### config.mk
export PLATFORM = asap7
export DESIGN_NAME = move_collector
export DESIGN_NICKNAME = d
export VERILOG_FILES = /design/src/rtl/move_collector.sv
export SDC_FILE = /design/constraint.sdc
export NUM_CORES = 1
export LEC_CHECK = 0
export BUFFER_PORTS_ARGS = -buffer_cell BUFx2_ASAP7_75t_R
export CAP_MARGIN = 20
export CORE_MARGIN = 2
export CORE_UTILIZATION = 55
export CORNER = WC
export DETAILED_ROUTE_END_ITERATION = 10
export GPL_TIMING_DRIVEN = 0
export PLACE_DENSITY = 0.84
export SLEW_MARGIN = 20
export SYNTH_ARGS = -nofsm -noshare
export SYNTH_HDL_FRONTEND = slang
export SYNTH_SLANG_ARGS = --single-unit
### constraint.sdc
# times in ps, capacitances in fF
create_clock -name clk -period 990 [get_ports clk]
set_input_delay 198 -clock clk [delete_from_list [all_inputs] [get_ports clk]]
set_output_delay 198 -clock clk [all_outputs]
set_load 10 [all_outputs]
### src/rtl/move_collector.sv
// Sequencer for the square move-generation array: clear, wait for done, then drain every
// square FIFO in index order and stream the valid 19-bit moves out over valid/ready.
module move_collector #(
    parameter int NSQ     = 64,
    parameter int TIMEOUT = 256
) (
    input  logic                   clk,
    input  logic                   reset_n,
    input  logic                   start,
    output logic                   sq_reset,
    input  logic [NSQ-1:0]         sq_done,
    input  logic [NSQ-1:0]         sq_empty,
    output logic [$clog2(NSQ)-1:0] sq_sel,
    input  logic [159:0]           sq_q,
    output logic [NSQ-1:0]         sq_rden,
    output logic [18:0]            mv_data,
    output logic                   mv_valid,
    input  logic                   mv_ready,
    output logic                   busy,
    output logic                   list_done,
    output logic                   err,
    output logic [7:0]             move_count
);
    localparam int IW = $clog2(NSQ);
    localparam int WW = $clog2(TIMEOUT + 1);
    localparam logic [IW-1:0]  LAST_IDX = IW'(NSQ - 1);
    localparam logic [WW-1:0]  WD_LAST  = WW'(TIMEOUT - 1);
    localparam logic [NSQ-1:0] ONE_HOT0 = NSQ'(1);

    typedef enum logic [3:0] {
        S_IDLE, S_CLR, S_WAIT, S_SETTLE, S_SCAN, S_READ, S_LAT, S_UNPK, S_FIN, S_ERR
    } state_t;

    state_t         r_state, w_next;
    logic [IW-1:0]  r_idx;
    logic [WW-1:0]  r_wd;
    logic [151:0]   r_word, w_word_nxt;
    logic [2:0]     r_slot, w_slot_nxt;
    logic [18:0]    w_cur, w_mv;
    logic           w_adv, w_hs, w_mv_ok;
    logic           r_sq_reset, r_mv_valid, r_busy, r_list_done, r_err;
    logic [NSQ-1:0] r_sq_rden;
    logic [18:0]    r_mv_data;
    logic [7:0]     r_move_count;
    logic           w_unused_hi;

    function automatic logic [18:0] slot_of(input logic [151:0] word, input logic [2:0] slot);
        logic [18:0] m;
        m = '0;
        for (int k = 0; k < 8; k++)
            if (slot == 3'(k)) m = word[19*k +: 19];
        return m;
    endfunction

    // Word bits [159:152] carry no move data.
    assign w_unused_hi = ^sq_q[159:152];

    always_comb begin
        w_next     = r_state;
        w_word_nxt = r_word;
        w_slot_nxt = r_slot;
        w_cur      = slot_of(r_word, r_slot);
        w_hs       = (r_state == S_UNPK) && !w_cur[18] && mv_ready;
        w_adv      = (r_state == S_UNPK) && (w_cur[18] || mv_ready);
        case (r_state)
            S_IDLE:   if (start) w_next = S_CLR;
            S_CLR:    w_next = S_WAIT;
            S_WAIT: begin
                if (&sq_done)              w_next = S_SETTLE;
                else if (r_wd == WD_LAST)  w_next = S_ERR;
            end
            S_SETTLE: if (r_wd == WW'(1)) w_next = S_SCAN;
            S_SCAN: begin
                if (!sq_empty[r_idx])       w_next = S_READ;
                else if (r_idx == LAST_IDX) w_next = S_FIN;
            end
            S_READ:   w_next = S_LAT;
            S_LAT: begin
                w_word_nxt = sq_q[151:0];
                w_slot_nxt = 3'd7;
                w_next     = S_UNPK;
            end
            S_UNPK: begin
                // Return to SCAN on the same square: its FIFO may hold further words.
                if (w_adv) begin
                    if (r_slot == 3'd0) w_next = S_SCAN;
                    else                w_slot_nxt = r_slot - 3'd1;
                end
            end
            S_FIN:    w_next = S_IDLE;
            S_ERR:    w_next = S_IDLE;
            default:  w_next = S_IDLE;
        endcase
        // Stream outputs are registered, so they are computed from the next slot.
        w_mv    = slot_of(w_word_nxt, w_slot_nxt);
        w_mv_ok = (w_next == S_UNPK) && !w_mv[18];
    end

    always_ff @(posedge clk) begin
        if (!reset_n) begin
            r_state      <= S_IDLE;
            r_idx        <= '0;
            r_wd         <= '0;
            r_sq_reset   <= 1'b1;
            r_sq_rden    <= '0;
            r_mv_valid   <= 1'b0;
            r_mv_data    <= '0;
            r_busy       <= 1'b0;
            r_list_done  <= 1'b0;
            r_err        <= 1'b0;
            r_move_count <= '0;
        end else begin
            r_state <= w_next;
            // Shared cycle counter: watchdog in WAIT, settle delay in SETTLE.
            if (w_next != r_state)
                r_wd <= '0;
            else if (r_state == S_WAIT || r_state == S_SETTLE)
                r_wd <= r_wd + 1'b1;
            if (r_state == S_SETTLE)
                r_idx <= '0;
            else if (r_state == S_SCAN && w_next == S_SCAN)
                r_idx <= r_idx + 1'b1;
            r_sq_reset  <= (w_next == S_CLR);
            r_sq_rden   <= (w_next == S_READ) ? (ONE_HOT0 << r_idx) : '0;
            r_mv_valid  <= w_mv_ok;
            r_mv_data   <= w_mv_ok ? w_mv : '0;
            r_busy      <= (w_next != S_IDLE);
            r_list_done <= (w_next == S_FIN) || (w_next == S_ERR);
            if (w_next == S_CLR)
                r_err <= 1'b0;
            else if (w_next == S_ERR)
                r_err <= 1'b1;
            if (w_next == S_CLR)
                r_move_count <= '0;
            else if (w_hs && r_move_count != 8'hFF)
                r_move_count <= r_move_count + 8'd1;
        end
    end

    always_ff @(posedge clk) begin
        r_word <= w_word_nxt;
        r_slot <= w_slot_nxt;
    end

    assign sq_reset   = r_sq_reset;
    assign sq_sel     = r_idx;
    assign sq_rden    = r_sq_rden;
    assign mv_data    = r_mv_data;
    assign mv_valid   = r_mv_valid;
    assign busy       = r_busy;
    assign list_done  = r_list_done;
    assign err        = r_err;
    assign move_count = r_move_count;
endmodule

==> impl_metrics.ini, run 1 <==
[synthesis]
ys_seq_area_share_pct = 45.5
syn_nets = 1575
syn-cell-area_um2 = 173
syn_inst = 1283
synth-seq-cells = 269
synth_ff_type = DFFHQNx1
synth_cell_types = 42
ys_async_sr_fraction_pct = 0
synth_area_per_cell_um2 = 0.135
yosysWarningCount = 1

[grt]
grt_first_pass_wirelength_um = 7360
grt_pass1_vias = 12852
grt_max_degree = 17
grt_usage_pct = 12.2
grt-ovfl-total = 0

[die]
core_um2 = 310
die_h_um = 21.7
die_width_um = 21.7
fp.dieArea_um2 = 471
initial_core_util_pct = 55.7
ios = 394
rows = 65

[clock_tree]
clk_pin_slew_ps = 25
clock_path_buffers = 3
htreeDepth = 1
cts_tree = done
hold_buffers = 0
cts_sinks = 269
cts-resized-gates = 0
clkLatencyLatePin_ps = 154
cts_setup_buffers = 0
root_buffer = BUFx4
cts-buffers-inserted = 31

[worst_setup_path]
crit_chain = BUFx3 -> INVx1 -> AO21x1 -> AOI22x1 -> AO21x1 -> OA21x2 -> AND2x2 -> INVx1 -> AO221x1 -> AND5x2 -> BUFx3 -> OA21x2
cp-start-kind = flop
critPathCaptureType = flop
path_class = reg2reg
crit_family = compound AO/OA/AOI/OAI gates
critPathRequiredTime_ps = 1117
critical_path_buf_inv_count = 4
slowest_delay_ps = 94
arrival_ps = 891
cp_max_fo = 10
slowest_stage = AND5x2

[status]
outcome = finished clean

[routing]
dr.pass1.iters = 4
drt_iter0_drc = 297
drt-total-wl_um = 5030
dr_wl_m4_um = 862
wl_m3_um = 2180
routedWlPerCell_um = 2.71
vias = 13917
drc = 0
detail-route-antenna-nets = 0
viasPerCell = 7.51
wl_m2_um = 1640

[layout]
fin_util_pct = 68.4
drive_gt1_share_pct = 50.2
mostFrequentLayoutCell = BUFx2
diodes = 0
area_growth_pct = 22.9
layout.nets = 1991
layout_common_cells = BUFx2, DFFHQNx1, OA21x2

[run]
maxCapViolCount = 0

[timing]
hold_violations = 0
rsz0062_at_grt = no
slew-limit-headroom_pct = 64.1
final-max-slew-violation-count = 0
min_period_over_period_pct = 77.1
setup_tns_ps = 0
setup_viol_count_final = 0
fin_ws_ps = 226
min_period_ps = 764
tightest_slew_ps = 115
fin_skew_ps = 13.4
fmax_mhz = 1310

[place]
detailedPlace.worstSlack_ps = 206
io_buffers = 383
place_hpwl_um = 4050
gp_congestion = 0.642

[min_path]
hold_class = in2reg

[power]
pwr_density_cell_nw_per_um2 = 2330
p_leak_nw = 3030
peakVddDrop_mv = 0.990
[cells by family after synthesis]
logic type / after synthesis / share of synthesized area, %
flops: 269 / 45.5
compound gates: 349 / 23.2
simple gates: 439 / 23.3
xor+xnor: 8 / 0.743
other cells: 1 / 0.0253
buf+inv: 217 / 7.36
[synthesized netlist by cell type (all sizes together) (2+ instances only)]
master / number / area share, %
OR4: 11 / 0.65
OR3: 12 / 0.61
AO21: 36 / 1.8
BUF: 95 / 4.2
AOI21: 9 / 0.61
AO22: 9 / 0.68
OA31: 3 / 0.38
OAI22: 2 / 0.17
XNOR2: 5 / 0.46
AND5: 19 / 1.4
AOI22: 3 / 0.25
OA21: 175 / 10
INV: 122 / 3.1
OA22: 9 / 0.76
OA211: 18 / 1.2
AO31: 7 / 0.95
AND4: 34 / 2.0
OR5: 2 / 0.14
NOR2: 14 / 0.78
AND2: 83 / 4.2
OR2: 17 / 0.86
AO221: 34 / 2.9
XOR2: 3 / 0.28
NAND2: 171 / 8.7
AND3: 74 / 3.8
DFFHQN: 269 / 45
OAI21: 6 / 0.41
AO32: 35 / 2.4
[per-layer routing]
metal / up-vias / global-route usage (%) / share of wire [%]
M5: 0 / 5.04 / 6.8
M2: 7143 / 24.8 / 33
M1: 5268 / - / -
M6: 0 / 0 / 0
M4: 251 / 7.37 / 17
M7: - / 0 / 0
M3: 1255 / 23.0 / 43
[power by group]
| group | switching, W | total [W] | internal (W) |
|---|---|---|---|
| Clock | 0.0000873 | 0.000198 | 0.000110 |
| Sequential | 0.00000135 | 0.000262 | 0.000260 |
| Combinational | 0.0000122 | 0.0000345 | 0.0000201 |
[sequential cells by signal, indices dropped and copies added, names as in the netlist]
register,cells
r_state,4
sq_rden,64
mv_data,19
sq_sel,6
sq_reset,1
err,1
r_word,152
move_count,8
mv_valid,1
r_wd,9
busy,1
r_slot,3
[through the flow]
stage / cell area [um^2] / power (W) / hold WS, ps / cells
2_1_floorplan: 173 / 0.000287 / 76.3 / 1283
3_3_place_gp: 204 / 0.000304 / 79.0 / 1796
3_5_place_dp: 204 / 0.000305 / 80.9 / 1796
4_1_cts: 212 / 0.000494 / 77.5 / 1852
5_1_grt: 212 / 0.000505 / 69.6 / 1852
6_report: 212 / 0.000494 / 81.5 / 1852
[area by class of cell]
class                      instances  area, um^2
tie                                1      0.0437
multi-input combinational        796        81.4
clock buffer                      55        7.70
inverter                         122        5.41
clock inverter                     1       0.117
sequential                       269        78.4
fill                            1552        97.8
timing repair buffer             383        27.9
tap                              130        3.79
buffer                            95        7.29
[path summary, 6_finish.rpt]
| check | cells past startpoint | slack [ps] | start | to |
|---|---|---|---|---|
| setup / recovery | 12 | 226 | r_slot[0] | mv_data[17] |
| setup reg to reg | 12 | 226 | r_slot[0] | mv_data[17] |
| hold / removal | 2 | 81 | sq_q[22] | r_word[22] |
| hold reg to reg | 1 | 82 | err | err |
No activity file was read; power rests on OpenSTA's default activity.
==> run 2: changes to the inputs <==
- ABC_AREA: unset -> 1
- CORE_UTILIZATION: 55 -> 49
- PLACE_DENSITY: 0.84 -> 0.78
- clock period: 990 -> 691 ps (I/O delays scaled with it)
==> impl_metrics.ini, run 2 <==
[worst_setup_path]
endpoint = mv_data[9]
cp-start-kind = flop
r2r_setup_slack_ps = 13
timing.rr.end = mv_data[9]
critPathCaptureType = flop
slowest_delay_ps = 81
timing.rr.start = r_slot[1]
path_class = reg2reg
arrival_ps = 794
cp_max_fo = 8
critPathRequiredTime_ps = 807
slowest_stage = DFFHQNx1
setup.worst_path.start = r_slot[1]
crit_chain = BUFx6f -> INVx3 -> OR3x1 -> NAND3x1 -> AOI21x1 -> BUFx3 -> OR3x1 -> AOI21x1 -> OAI21x1 -> NOR2x2 -> BUFx6f -> AOI22x1 -> NAND2x1 -> NOR2x1 -> NOR2x2
reg2regPathDepth = 15

[layout]
regMostFlops = r_word
multi_input_area_um2 = 90.9
regArea_um2 = 78.4
diodes = 0
area_growth_pct = 23.4
fin_util_pct = 62.1
mostFrequentLayoutCell = BUFx2
largest_register_ffs = 152
layout_common_cells = BUFx2, INVx1, DFFHQNx1
fillers = 2018
drive_gt1_share_pct = 38.2
layout.nets = 2338

[synthesis]
syn_inst = 1578
synth-seq-cells = 269
synth_area_per_cell_um2 = 0.122
yosysMostFrequentCell = INVx1
synth_ff_type = DFFHQNx1
yosysWarningCount = 1
ys_top_cells_by_area = DFFHQNx1, NOR2x1, INVx1
syn-cell-area_um2 = 193
ys_seq_area_share_pct = 40.6
synth_cell_types = 36
ys_async_sr_fraction_pct = 0
synth_area_leader_cell = DFFHQNx1
synth.top_cell.area_share_pct = 40.6
synthTopCellsByCount = INVx1, DFFHQNx1, NOR2x1
syn_nets = 1870

[timing]
final-max-slew-violation-count = 0
tightest_slew_ps = 125
min_period_ps = 678
setup_tns_ps = 0
fmax_mhz = 1470
fin_skew_ps = 11.1
slew-limit-headroom_pct = 61.0
fin_ws_ps = 12.7
hold_violations = 0
setup_viol_count_final = 0
min_period_over_period_pct = 98.2

[routing]
drc = 0
wl_m2_um = 1810
routedWlPerCell_um = 2.47
drt_iter0_drc = 242
vias = 14677
viasPerCell = 6.64
detail-route-antenna-nets = 0
dr.pass1.iters = 4
dr_wl_m4_um = 793
drt-total-wl_um = 5460
wl_m3_um = 2530
top_layer = M5

[run]
maxCapViolCount = 0

[place]
io_buffers = 385
detailedPlace.worstSlack_ps = -63.4
gp_congestion = 0.617
place_hpwl_um = 4310

[grt]
grt_first_pass_wirelength_um = 7930
grt_usage_pct = 11.1
grt_max_degree = 12
grt_pass1_vias = 14048
grt-ovfl-total = 0

[clock_tree]
root_buffer = BUFx4
clock_path_buffers = 3
cts_tree = done
clkLatencyLatePin_ps = 139
htreeDepth = 2
hold_buffers = 0
cts_sinks = 269
clk_pin_slew_ps = 21
cts-buffers-inserted = 35

[die]
core_um2 = 384
die_width_um = 23.9
initial_core_util_pct = 50.3
die_h_um = 23.9
rows = 72
ios = 394
fp.dieArea_um2 = 569

[min_path]
min_from = reset_n
whs_path_depth = 2
hold_class = in2reg

[power]
p_leak_nw = 3140
peakVddDrop_mv = 1.53
pwr_density_cell_nw_per_um2 = 3550

[status]
outcome = finished clean
## run 2: cell count changes in the layout (fill, tap and decap cells not counted), moves of 39 or more
cell,previous run,this run
BUFx2,476,544
AO21x1,36,123
AOI22x1,3,63
OA21x2,175,90
NOR2x1,12,198
NAND2x1,171,130
AND2x2,83,23
AND3x1,72,33
INVx1,118,273
## run 2: metrics by stage
stage,area [um^2],hold WS (ps),instances,power [W]
after global routing,239,42.1,2209,0.000869
after CTS,236,46.0,2182,0.000844
after floorplan,193,91.4,1578,0.000520
final,239,50.6,2209,0.000847
after detailed placement,226,96.1,2107,0.000557
after global placement,226,95.0,2107,0.000556
## run 2: cells by family after synthesis
kind of cell | share of synthesized area (%)
AO/OA/AOI/OAI | 20.4
XOR/XNOR | 0.664
buffers and inverters | 12.5
flip-flops | 40.6
other | 0.0226
AND/OR/NAND/NOR | 25.9
## run 2: what timing repair did
action | 4_1_cts | 5_1_grt
setup buffers | 19 | 23
pin swaps | 7 | 14
gates cloned | 0 | 4
endpoints found under the hold margin | 0 | 0
resized for setup | 13 | 28
setup endpoints to repair | 65 | 82
## run 2: worst max-delay path, delay by kind of cell, from the launching register on
| family | cells | cell delay (ps) |
|---|---|---|
| AOI/OAI and AO/OA | 4 | 168 |
| buffers and inverters | 4 | 138 |
| DFF | 1 | 81 |
| and+or+nand+nor | 7 | 260 |
## run 2: report_power, final
group | switching (W) | total (W) | internal (W)
Combinational | 0.0000782 | 0.000154 | 0.0000741
Clock | 0.000129 | 0.000293 | 0.000164
Sequential | 0.00000704 | 0.000399 | 0.000391
## run 2: how the worst min path moves through the flow
stage	to	slack, ps
global placement	move_count[4]	95
finish	busy	51
CTS	r_state[0]	46
global route	r_state[0]	42
floorplan	sq_sel[5]	91
detailed placement	r_word[79]	96
## run 2: metal layers
| layer | track usage, % | up-vias |
|---|---|---|
| M1 | - | 5887 |
| M5 | 3.71 | 0 |
| M3 | 22.2 | 968 |
| M4 | 6.44 | 237 |
| M2 | 22.0 | 7585 |
| M7 | 0 | - |
| M6 | 0 | 0 |
## run 2: area by class of cell
| class | count | area share (%) |
|---|---|---|
| Clock inverter | 3 | 0.110 |
| Inverter | 287 | 5.45 |
| Clock buffer | 53 | 3.27 |
| Tie cell | 1 | 0.0183 |
| Tap cell | 144 | 1.76 |
| Sequential cell | 269 | 32.9 |
| Buffer | 144 | 4.96 |
| Multi-Input combinational cell | 877 | 38.1 |
| Timing Repair Buffer | 431 | 13.4 |
